<file path="src/rtl/uart_tx_pkg.sv">
`default_nettype none
// ============================================================================
// Package  : uart_tx_pkg
// Brief    : Shared state encoding, line levels and frame-length helper for
//            the configurable UART transmitter.
// Revision : 1.0 - initial release
// ============================================================================
package uart_tx_pkg;

    typedef enum logic [2:0] {
        IDLE   = 3'd0,
        START  = 3'd1,
        DATA   = 3'd2,
        PARITY = 3'd3,
        STOP   = 3'd4
    } tx_state_t;

    localparam logic LINE_IDLE = 1'b1;
    localparam logic START_BIT = 1'b0;

    // Clock cycles from acceptance until the line returns to idle.
    function automatic int frame_len(input int data_width, input int clks_per_bit,
                                     input logic par_en, input logic stop2);
        return clks_per_bit * (2 + data_width + (par_en ? 1 : 0) + (stop2 ? 1 : 0));
    endfunction

endpackage
`default_nettype wire

</file>
<file path="src/rtl/uart_bit_timer.sv">
`default_nettype none
// ============================================================================
// Module   : uart_bit_timer
// Brief    : Prescale counter; bit_end marks the last clock of every bit.
// Revision : 1.0 - initial release
// ============================================================================
module uart_bit_timer #(
    parameter int CLKS_PER_BIT = 1
) (
    input  logic clk,
    input  logic rst,
    input  logic restart,
    output logic bit_end
);

    generate
        if (CLKS_PER_BIT <= 1) begin : g_single
            // Every clock is a whole bit, so no counter is needed.
            logic unused_inputs;
            assign unused_inputs = ^{clk, rst, restart};
            assign bit_end       = 1'b1;
        end else begin : g_count
            localparam int               CNT_W    = $clog2(CLKS_PER_BIT);
            localparam logic [CNT_W-1:0] LAST_CNT = CNT_W'(CLKS_PER_BIT - 1);

            logic [CNT_W-1:0] cnt;

            always_ff @(posedge clk) begin
                if (rst || restart) begin
                    cnt <= '0;
                end else if (cnt == LAST_CNT) begin
                    cnt <= '0;
                end else begin
                    cnt <= cnt + 1'b1;
                end
            end

            assign bit_end = (cnt == LAST_CNT);
        end
    endgenerate

endmodule
`default_nettype wire

</file>
<file path="src/rtl/uart_tx_cfg.sv">
`default_nettype none
// ============================================================================
// Module   : uart_tx_cfg
// Brief    : Parametrised UART transmitter with optional parity, selectable
//            second stop bit, input capture and a frame-done pulse.
// Revision : 1.0 - initial release
// ============================================================================
module uart_tx_cfg
    import uart_tx_pkg::*;
#(
    parameter int DATA_WIDTH   = 8,
    parameter int CLKS_PER_BIT = 1
) (
    input  logic                  CLK,
    input  logic                  RST,
    input  logic [DATA_WIDTH-1:0] P_DATA,
    input  logic                  Data_valid,
    input  logic                  PAR_EN,
    input  logic                  PAR_TYP,
    input  logic                  STOP2,
    output logic                  TX_OUT,
    output logic                  busy,
    output logic                  tx_done
);

    localparam int               IDX_W    = $clog2(DATA_WIDTH);
    localparam logic [IDX_W-1:0] LAST_IDX = IDX_W'(DATA_WIDTH - 1);

    tx_state_t             state;
    tx_state_t             state_next;
    logic [IDX_W-1:0]      bit_idx;
    logic [IDX_W-1:0]      bit_idx_next;
    logic                  stop_second;
    logic                  stop_second_next;
    logic [DATA_WIDTH-1:0] data_q;
    logic                  par_en_q;
    logic                  par_typ_q;
    logic                  stop2_q;
    logic                  accept;
    logic                  bit_end;
    logic                  timer_restart;
    logic                  parity_bit;
    logic                  line_next;

    assign accept        = Data_valid && !busy;
    assign timer_restart = (state == IDLE);
    assign parity_bit    = (^data_q) ^ par_typ_q;

    uart_bit_timer #(
        .CLKS_PER_BIT(CLKS_PER_BIT)
    ) u_bit_timer (
        .clk    (CLK),
        .rst    (RST),
        .restart(timer_restart),
        .bit_end(bit_end)
    );

    always_comb begin
        state_next       = state;
        bit_idx_next     = bit_idx;
        stop_second_next = stop_second;
        case (state)
            IDLE: begin
                if (accept) begin
                    state_next       = START;
                    bit_idx_next     = '0;
                    stop_second_next = 1'b0;
                end
            end
            START: begin
                if (bit_end) begin
                    state_next = DATA;
                end
            end
            DATA: begin
                if (bit_end) begin
                    if (bit_idx == LAST_IDX) begin
                        state_next   = par_en_q ? PARITY : STOP;
                        bit_idx_next = '0;
                    end else begin
                        bit_idx_next = bit_idx + 1'b1;
                    end
                end
            end
            PARITY: begin
                if (bit_end) begin
                    state_next = STOP;
                end
            end
            STOP: begin
                if (bit_end) begin
                    if (stop2_q && !stop_second) begin
                        stop_second_next = 1'b1;
                    end else begin
                        state_next       = IDLE;
                        stop_second_next = 1'b0;
                    end
                end
            end
            default: begin
                state_next = IDLE;
            end
        endcase

        // The line register is loaded with the level of the upcoming cycle.
        line_next = LINE_IDLE;
        case (state_next)
            START:   line_next = START_BIT;
            DATA:    line_next = data_q[bit_idx_next];
            PARITY:  line_next = parity_bit;
            default: line_next = LINE_IDLE;
        endcase
    end

    always_ff @(posedge CLK) begin
        if (RST) begin
            state       <= IDLE;
            bit_idx     <= '0;
            stop_second <= 1'b0;
            data_q      <= '0;
            par_en_q    <= 1'b0;
            par_typ_q   <= 1'b0;
            stop2_q     <= 1'b0;
            TX_OUT      <= LINE_IDLE;
            busy        <= 1'b0;
            tx_done     <= 1'b0;
        end else begin
            state       <= state_next;
            bit_idx     <= bit_idx_next;
            stop_second <= stop_second_next;
            TX_OUT      <= line_next;
            busy        <= (state_next != IDLE);
            tx_done     <= (state == STOP) && (state_next == IDLE);
            if (accept) begin
                data_q    <= P_DATA;
                par_en_q  <= PAR_EN;
                par_typ_q <= PAR_TYP;
                stop2_q   <= STOP2;
            end
        end
    end

endmodule
`default_nettype wire
</file>
<file path="config.mk">
export PLATFORM = ihp-sg13g2
export DESIGN_NAME = uart_tx_cfg
export DESIGN_NICKNAME = d
export VERILOG_FILES = /design/src/rtl/uart_tx_pkg.sv /design/src/rtl/uart_bit_timer.sv /design/src/rtl/uart_tx_cfg.sv
export SDC_FILE = /design/constraint.sdc
export NUM_CORES = 1
export LEC_CHECK = 0
export ABC_CLOCK_PERIOD_IN_PS = 1120
export BUFFER_PORTS_ARGS = -buffer_cell sg13g2_buf_2
export CAP_MARGIN = 20
export CORE_MARGIN = 20
export CORE_UTILIZATION = 40
export DETAILED_ROUTE_END_ITERATION = 7
export MAX_ROUTING_LAYER = Metal4
export SYNTH_ARGS = -nofsm -noshare
export SYNTH_HDL_FRONTEND = slang
export SYNTH_SLANG_ARGS = --single-unit
</file>
<file path="constraint.sdc">
create_clock -name CLK -period 1.12 [get_ports CLK]
set_input_delay 0.168 -clock CLK [delete_from_list [all_inputs] [get_ports CLK]]
set_output_delay 0.168 -clock CLK [all_outputs]
set_load 0.005 [all_outputs]
</file>
# --- Word-level counts from Yosys, hierarchy flattened ---
# Cells that the tools add are included.
word_totals:
  ff_bits: 21
  out_inout_bits: 3
  word_cells: 47
  in_bits: 14
classes:
  mux: 14
  n_reduce_logical: 11
  magnitude_cmp: 1
  add_sub_neg: 1
  eq_ne: 9
  bitwise: 1
op_table:
  columns: ["cell", "count"]
  rows:
  - ["two-way mux 3 bit", 6]
  - ["case mux 3 bit (5 select lines)", 1]
  - ["== test 3 x 2 -> 1 bit (second input constant)", 4]
  - ["XOR reduction 8 bit", 1]
  - ["== test 3 x 1 -> 1 bit (second input constant)", 2]
  - ["== test 3 bit (second input constant)", 2]
  - ["zero test 3 bit", 2]
  - ["case mux 3 bit (2 select lines)", 1]
  - ["< comparator 3 x 4 -> 1 bit (second input constant)", 1]
  - ["adder 3 x 1 -> 3 bit (second input constant)", 1]
  - ["binary-select mux 1 bit (select 3 bit)", 1]
  - ["logical AND 1 bit", 3]
  - ["two-way mux 1 bit", 3]
  - ["case mux 1 bit (3 select lines)", 1]
  - ["nonzero test 3 bit", 1]
  - ["zero test 1 bit", 2]
  - ["inequality test 2 bit (second input constant)", 1]
  - ["case mux 1 bit (2 select lines)", 1]
  - ["AND reduction 2 bit", 1]
  - ["nonzero test 2 bit", 1]
  - ["bitwise XOR 1 bit", 1]

# --- Logic depth before layout (Yosys ltp) ---
# Gate-level depths: netlist of the first run.
logic_depth:
  word_depth: 7
  ltp_mapped: 8
  ltp_nobuf: 6

# --- Modules after synthesis ---
# From an unflattened synthesis of the first run, not the netlist that was laid out.
hier_totals:
  cells_unflattened: 136
  area_unflattened_um2: 2209.8
by_module_without_submodules:
  columns: ["module", "instances", "seq_area_each_um2", "area_each_um2", "cells_each"]
  rows:
  - ["uart_tx_cfg", 1, 1028.8, 2195.3, 134]
  - ["uart_bit_timer", 1, 0.0, 14.5, 2]

# --- Worst setup path after synthesis of the first run ---
# Ideal clock, no wire load.
synth_path:
  kind: "flip-flop to flip-flop"
  from: "reg state[1]"
  to: "reg TX_OUT"
  arrival_time_ps: 1028
  required_time_ps: 993
  path_slack_ps: -35
  setup_ps: 127
  path_buffers: 1
  synth_period_minus_slack_ps: 1155
  path_stages_with_launch: 8
  cell_sequence: "dfrbpq_1 inv_1 nor4_1 a21o_1 buf_4 mux2_1 mux4_1 o21ai_1"
synth_via:
  elab_chain_len: 5
  word_cells_on_any_way: 16
  classes_between: "eq/ne (7); mux (8); reduce/logical (1)"
synth_rtl:
  columns: ["item", "line", "source"]
  rows:
  - ["start, declared", "uart_tx_cfg.sv:29", "tx_state_t state;"]
  - ["start signal, assigned", "uart_tx_cfg.sv:128", "state <= state_next;"]
  - ["== test 3 x 2 -> 1 bit / zero test 3 bit (equally long branches)", "uart_tx_cfg.sv:62", "case (state)"]
  - ["case mux 3 bit (2 select lines)", "uart_tx_cfg.sv:62", null]
  - ["binary-select mux 1 bit (select 3 bit)", "uart_tx_cfg.sv:109", "DATA: line_next = data_q[bit_idx_next];"]
  - ["two-way mux 1 bit (implied by the code)", "uart_tx_cfg.sv:109", null]
  - ["case mux 1 bit (3 select lines) *", "uart_tx_cfg.sv:107", "case (state_next)"]
  - ["end signal, assigned", "uart_tx_cfg.sv:131", "TX_OUT <= line_next;"]
  - ["end, declared", "uart_tx_cfg.sv:21", "output logic TX_OUT,"]
# Every way passes the cells marked *; elsewhere a longest branch is shown, timed or not. The select of a mux whose other input is x is not followed.
# A chain may end at the register's enable or synchronous reset.

# --- Worst setup path in the final report of the first run ---
# Same ends and word-level chain as after synthesis.

==> results.tsv, run 1 <==
metric	value	unit
Max Buffers Root-to-Sink	2	
area of the mapped netlist	0.00204	mm2
drt via density	5.09	
Post-Route WL	3400	um
switch share	0.177	
Core ar.	0.00483	mm2
R2R Path Start	state[1]	
Crit Path Max Fanout	5	
routability cong.	0.589	
Layout Cells excl Fill	182	
post-synth top area share	0.504	
boundary pin count	17	
CP Capture Type	register	
final worst path period need	1.11	ns
commonest cells after routing, fill and taps aside	25 x nand2_1, 21 x tiehi, 18 x buf_2	
Slew HR	0.931	
crit-path leading delay family	multiplexers	
WL/cell	18.7	um
Final TNS setup	0	ns
DRT iter0 DRCs	44	
worst setup skew after layout	0.00219	ns
PwrDens	641	mW/mm2
clk slew on worst S/H paths	0.04	ns
startpoint types	register	
drt first pass iters	4	
# Max-Cap Violations	0	
H-tree Lvls	2	
DRC	0	
die height	111	um
FMAX	899	MHz
clk sinks	21	
dpl hpwl	2680	um
clock group share of total power	0.210	
Vias	926	
largest net degree at the start of global routing	9	
net count reported at finish	195	
worst setup path class	reg -> reg	
Internal	1.34	mW
CP max stage cell	dfrbpq_2	
Clock Tree Root	buf_4	
Clock Latency Late Sink	0.19	ns
number of well taps	0	
layout cell share with drive strength beyond 1	0.187	
CTS buffer count	5	
period utilisation layout	0.993	
pins over their fanout limit	0	
Worst Max-Slew Pin Slew	0.173	ns
Row Count	18	
final setup vio count	0	
Max VDD drop	5.03	mV
initial antenna violation count	0	
Hold Violations, Final	0	
Psw	0.288	mW
Synth Register Bits	21	
diodes inserted	0	
WL Metal3	1430	um
Die ar.	0.0124	mm2
RSZ-0062 raised after global routing	true	
FF-to-FF path depth	6	
vias in the first global route	974	
GR Overflow Total	0	
sequential share of power	0.665	
die width	111	um
post-route cell area	0.00254	mm2
starting density of the core	0.422	
Layout area overhead	24.3	%
buffers plus inverters on the worst setup path	1	
Distinct cells, synth	25	
Worst path depth	6	
slowest stage delay, CP	0.19	ns
Placed Area	0.00239	mm2
Synthesis Warnings	1	
Hold Path Class	in -> reg	
DR WL Metal4	48	um
CTS hold repair buffers	0	
Slew Viols, Final	0	
power share of the combinational group	0.125	
Seq/Total Area, Yosys	0.504	
power consumption	1.63	mW
worst min-delay path startpoint	PAR_TYP	
Routed Antenna Nets	0	
placed cell count	171	
CTS tree	done	
first-pass GRT wire length	5730	um
worst path cell trace	inv_1, nor4_2, a21o_2, mux2_1, mux4_1, o21ai_1	
area leader, netlist	dfrbpq_1	
Critical path origin	state[1]	
CP Data Required Time	1.18	ns
commonest non-fill, non-tap cell in the layout	nand2_1	
port bufs	16	
WL Metal2	1930	um
Reg2Reg Setup Slack	0.008	ns
status	completed	
CP Data Arrival Time	1.17	ns
gr usage total	0.0586	
Cells after Synth	125	
Lkg Pwr	153	nW
main area contributors after synthesis	dfrbpq_1 50%, nand2_1 9.2%, a21oi_1 7.1%	
Crit Reg-Reg Endpoint	TX_OUT	
timing endpoint of the critical path	TX_OUT	
Avg Cell Area, Syn	16.3	um2
logic make-up after synthesis:
group,count (synthesis),synth area share
mux,7,0.0720
buf+inv,16,0.0551
other cells,1,0.00356
xor+xnor,8,0.0569
simple gates,47,0.189
flops,21,0.504
compound gates,25,0.119
layout make-up:
cell class	instances	area (um2)
Clock buffer	5	72.6
Clock inverter	3	16.3
Multi-Input combinational cell	87	909
Sequential cell	21	1040
Timing Repair Buffer	35	294
Tie cell	21	152
Fill cell	289	2300
Inverter	10	54.4
power by group through the flow:
stage / Combinational (mW) / Sequential (mW) / Clock, mW
3_3_place_gp: 0.185 / 1.09 / 0
5_1_grt: 0.227 / 1.08 / 0.384
6_report: 0.204 / 1.08 / 0.341
3_5_place_dp: 0.191 / 1.09 / 0
4_1_cts: 0.193 / 1.08 / 0.354
2_1_floorplan: 0.138 / 1.09 / 0
stage by stage:
stage,utilization,hold slack (ns),worst slack (ns)
floorplan,-,0.274,-0.0196
detailed placement,0.495,0.299,-0.118
finish,0.525,0.145,0.00777
global placement,0.495,0.288,-0.0717
CTS,0.517,0.140,0.00980
global route,0.525,0.138,-0.0723
cell usage after synthesis (all sizes together):
cell and n:
nand2 26, dfrbpq 21, a21oi 16, inv 10
xnor2 8, buf 6, mux2 6, nor2 6
nor2b 4, o21ai 4, nand2b 3, a21o 2
a22oi 2, and2 2, nor3 2, a221oi 1
and4 1, mux4 1, nand3 1, nor4 1
or3 1, tiehi 1
repair_timing:
item | in CTS | in global routing
gates resized for setup | 4 | 5
setup buffers | 0 | 3
setup endpoints to repair | 1 | 1
pin swaps | 1 | 6
how the worst min path moves through the flow:
stage,slack (ns),cells after the start,end
2_1_floorplan,0.27,2,data_q[0]
3_3_place_gp,0.29,2,stop_second
3_5_place_dp,0.30,2,stop_second
4_1_cts,0.14,3,data_q[1]
5_1_grt,0.14,3,data_q[1]
6_report,0.15,3,par_typ_q
registers in the layout (all words and copies together), names as in the netlist:
| name | flops |
|---|---|
| stop_second | 1 |
| data_q | 8 |
| stop2_q | 1 |
| bit_idx | 3 |
| par_typ_q | 1 |
| tx_done | 1 |
| TX_OUT | 1 |
| par_en_q | 1 |
| state | 3 |
| busy | 1 |
layer usage:
metal	global-route usage	vias up	part of all wire
Metal5	-	-	0
Metal4	0	0	0.014
Metal3	0.0637	12	0.42
Metal2	0.110	393	0.57
Metal1	-	521	-
tightest hold or removal path: cells and delay by family:
| family | cells | cell delay [ns] |
|---|---|---|
| AOI/OAI and AO/OA | 1 | 0.05 |
| and+or+nand+nor | 1 | 0.03 |
| buffers and inverters | 1 | 0.06 |
Power figures use the tool's default switching activity.
==> run 2, diff against run 1 <==
--- a/config.mk
+++ b/config.mk
@@ -6,11 +6,11 @@
 export NUM_CORES = 1
 export LEC_CHECK = 0
 export ABC_CLOCK_PERIOD_IN_PS = 1120
-export BUFFER_PORTS_ARGS = -buffer_cell sg13g2_buf_2
 export CAP_MARGIN = 20
 export CORE_MARGIN = 20
 export CORE_UTILIZATION = 40
 export DETAILED_ROUTE_END_ITERATION = 7
+export DONT_BUFFER_PORTS = 1
 export MAX_ROUTING_LAYER = Metal4
 export SYNTH_ARGS = -nofsm -noshare
 export SYNTH_HDL_FRONTEND = slang
==> results.tsv, run 2 (synthesis results as in run 1) <==
metric	value	unit	change
status	completed		
WL Metal3	1420	um	-0.28%
FMAX	894	MHz	-0.52%
commonest non-fill, non-tap cell in the layout	nand2_1		
Top Registers	data_q x8, bit_idx x3, state x3		
final worst path period need	1.12	ns	+0.00583 ns
Clock Tree Root	buf_4		
Max VDD drop	3.86	mV	-23%
Vias	857		-7.5%
worst min-delay path startpoint	RST		
RSZ-0062 raised after global routing	true		
port bufs	0		-16
crit-path leading delay family	compound AO/OA/AOI/OAI gates		
Core ar.	0.00483	mm2	unchanged
Lkg Pwr	162	nW	+6.0%
WL/cell	21.1	um	+13%
drt via density	5.36		+5.3%
Layout area overhead	14.4	%	
DR WL Metal4	38	um	-21%
CP Capture Type	register		
drt first pass iters	4		unchanged
buffers plus inverters on the worst setup path	1		unchanged
CTS buffer count	5		unchanged
vias in the first global route	902		-7.4%
Layout fillers	299		+3.5%
Crit Reg-Reg Endpoint	TX_OUT		
die width	111	um	unchanged
routability cong.	0.592		+0.49%
Post-Route WL	3370	um	-0.91%
PwrDens	685	mW/mm2	+6.8%
DRC	0		unchanged
Hold Path Class	in -> reg		
worst path cell trace	nor2_2, o21ai_1, buf_2, a22oi_1, mux4_1, o21ai_1		
gr usage total	0.0568		-0.00188
clk sinks	21		unchanged
Final TNS setup	0	ns	unchanged
Clock Latency Late Sink	0.19	ns	about the same
Hold Path Depth	1		-2
Reg2Reg Setup Slack	0.002	ns	about the same
Row Count	18		unchanged
max reg flops	8		unchanged
Hold Violations, Final	0		unchanged
number of well taps	0		unchanged
Worst Max-Slew Pin Slew	0.173	ns	+0.000323 ns
Slew HR	0.931		about the same
CTS tree	done		
Worst Hold End	state[2]		
first-pass GRT wire length	5380	um	-6.2%
final setup vio count	0		unchanged
commonest cells after routing, fill and taps aside	26 x nand2_1, 21 x tiehi, 17 x dfrbpq_1, 16 x a21oi_1		
largest net degree at the start of global routing	22		+13
CP Data Arrival Time	1.18	ns	about the same
GR Overflow Total	0		unchanged
FF-to-FF path depth	6		unchanged
diodes inserted	0		unchanged
worst setup path class	reg -> reg		
pins over their fanout limit	0		unchanged
worst setup skew after layout	0.00154	ns	-0.000653 ns
H-tree Lvls	2		unchanged
CTS hold repair buffers	0		unchanged
post-route cell area	0.00234	mm2	-7.9%
die height	111	um	unchanged
Routed Antenna Nets	0		unchanged
Placed Area	0.00220	mm2	-7.9%
layout cell share with drive strength beyond 1	0.0938		-0.0931
slowest stage delay, CP	0.27	ns	+0.08 ns
period utilisation layout	0.998		+0.00520
net count reported at finish	173		-11%
most frequent CP cell	o21ai_1		
DRT iter0 DRCs	66		+50%
dpl hpwl	2530	um	-5.7%
Die ar.	0.0124	mm2	unchanged
Crit Path Max Fanout	4		-1
WL Metal2	1910	um	-0.83%
Slew Viols, Final	0		unchanged
CP Data Required Time	1.18	ns	about the same
initial antenna violation count	0		unchanged
boundary pin count	17		unchanged
starting density of the core	0.422		unchanged
Hold WS	0.0238	ns	-0.121 ns
Max Buffers Root-to-Sink	2		unchanged
clk slew on worst S/H paths	0.04	ns	about the same
Largest Register	data_q		
CP max stage cell	mux4_1		
R2R Path Start	state[2]		
# Max-Cap Violations	0		unchanged
startpoint types	register		
run 2: layout make-up:
type | count | area, um2 | share of cell area
tie | 21 | 152 | 0.0653
multi-input combinational | 87 | 905 | 0.388
clock buffer | 5 | 72.6 | 0.0311
clock inverter | 3 | 16.3 | 0.00699
sequential | 21 | 1040 | 0.444
timing repair buffer | 13 | 96.2 | 0.0412
inverter | 10 | 56.2 | 0.0241
run 2: where the power goes:
group	internal (mW)	switching, mW
registers	1.06	0.0210
logic	0.0814	0.0849
clock network	0.173	0.177
run 2: worst reg2reg max path: cells and delay by family (launching register included):
| family | cells | stage delay, ns |
|---|---|---|
| compound gates | 3 | 0.34 |
| buf+inv | 1 | 0.10 |
| flops | 1 | 0.21 |
| mux | 1 | 0.27 |
| simple gates | 1 | 0.09 |
run 2: worst max-delay path by stage:
stage          depth (start not counted)       start      to  slack, ns
6_report                               6    state[2]  TX_OUT      0.002
5_1_grt                                6    state[2]  TX_OUT      -0.06
4_1_cts                                6    state[1]  TX_OUT     -0.007
3_5_place_dp                           6    state[1]  TX_OUT      -0.08
3_3_place_gp                           6    state[1]  TX_OUT      -0.04
2_1_floorplan                          7  Data_valid  TX_OUT      -0.02
run 2: routing by layer:
layer / up-vias / share of wire / track usage
Metal1: 473 / - / -
Metal2: 373 / 0.57 / 0.108
Metal3: 11 / 0.42 / 0.0605
Metal4: 0 / 0.011 / 0.000393
Metal5: - / 0 / -
run 2: repair_timing:
action | in CTS | in global routing
setup endpoints to repair | 1 | 1
pin swaps | 6 | 4
resized for setup | 5 | 2
setup buffers | 1 | 2
run 2: stage by stage:
step,util,std cells,power [mW],setup slack [ns]
floorplan,-,145,1.23,-0.0196
global placement,0.456,149,1.25,-0.0395
detailed placement,0.456,149,1.25,-0.0806
CTS,0.479,158,1.61,-0.00739
global route,0.483,160,1.66,-0.0558
finish,0.483,160,1.60,0.00194
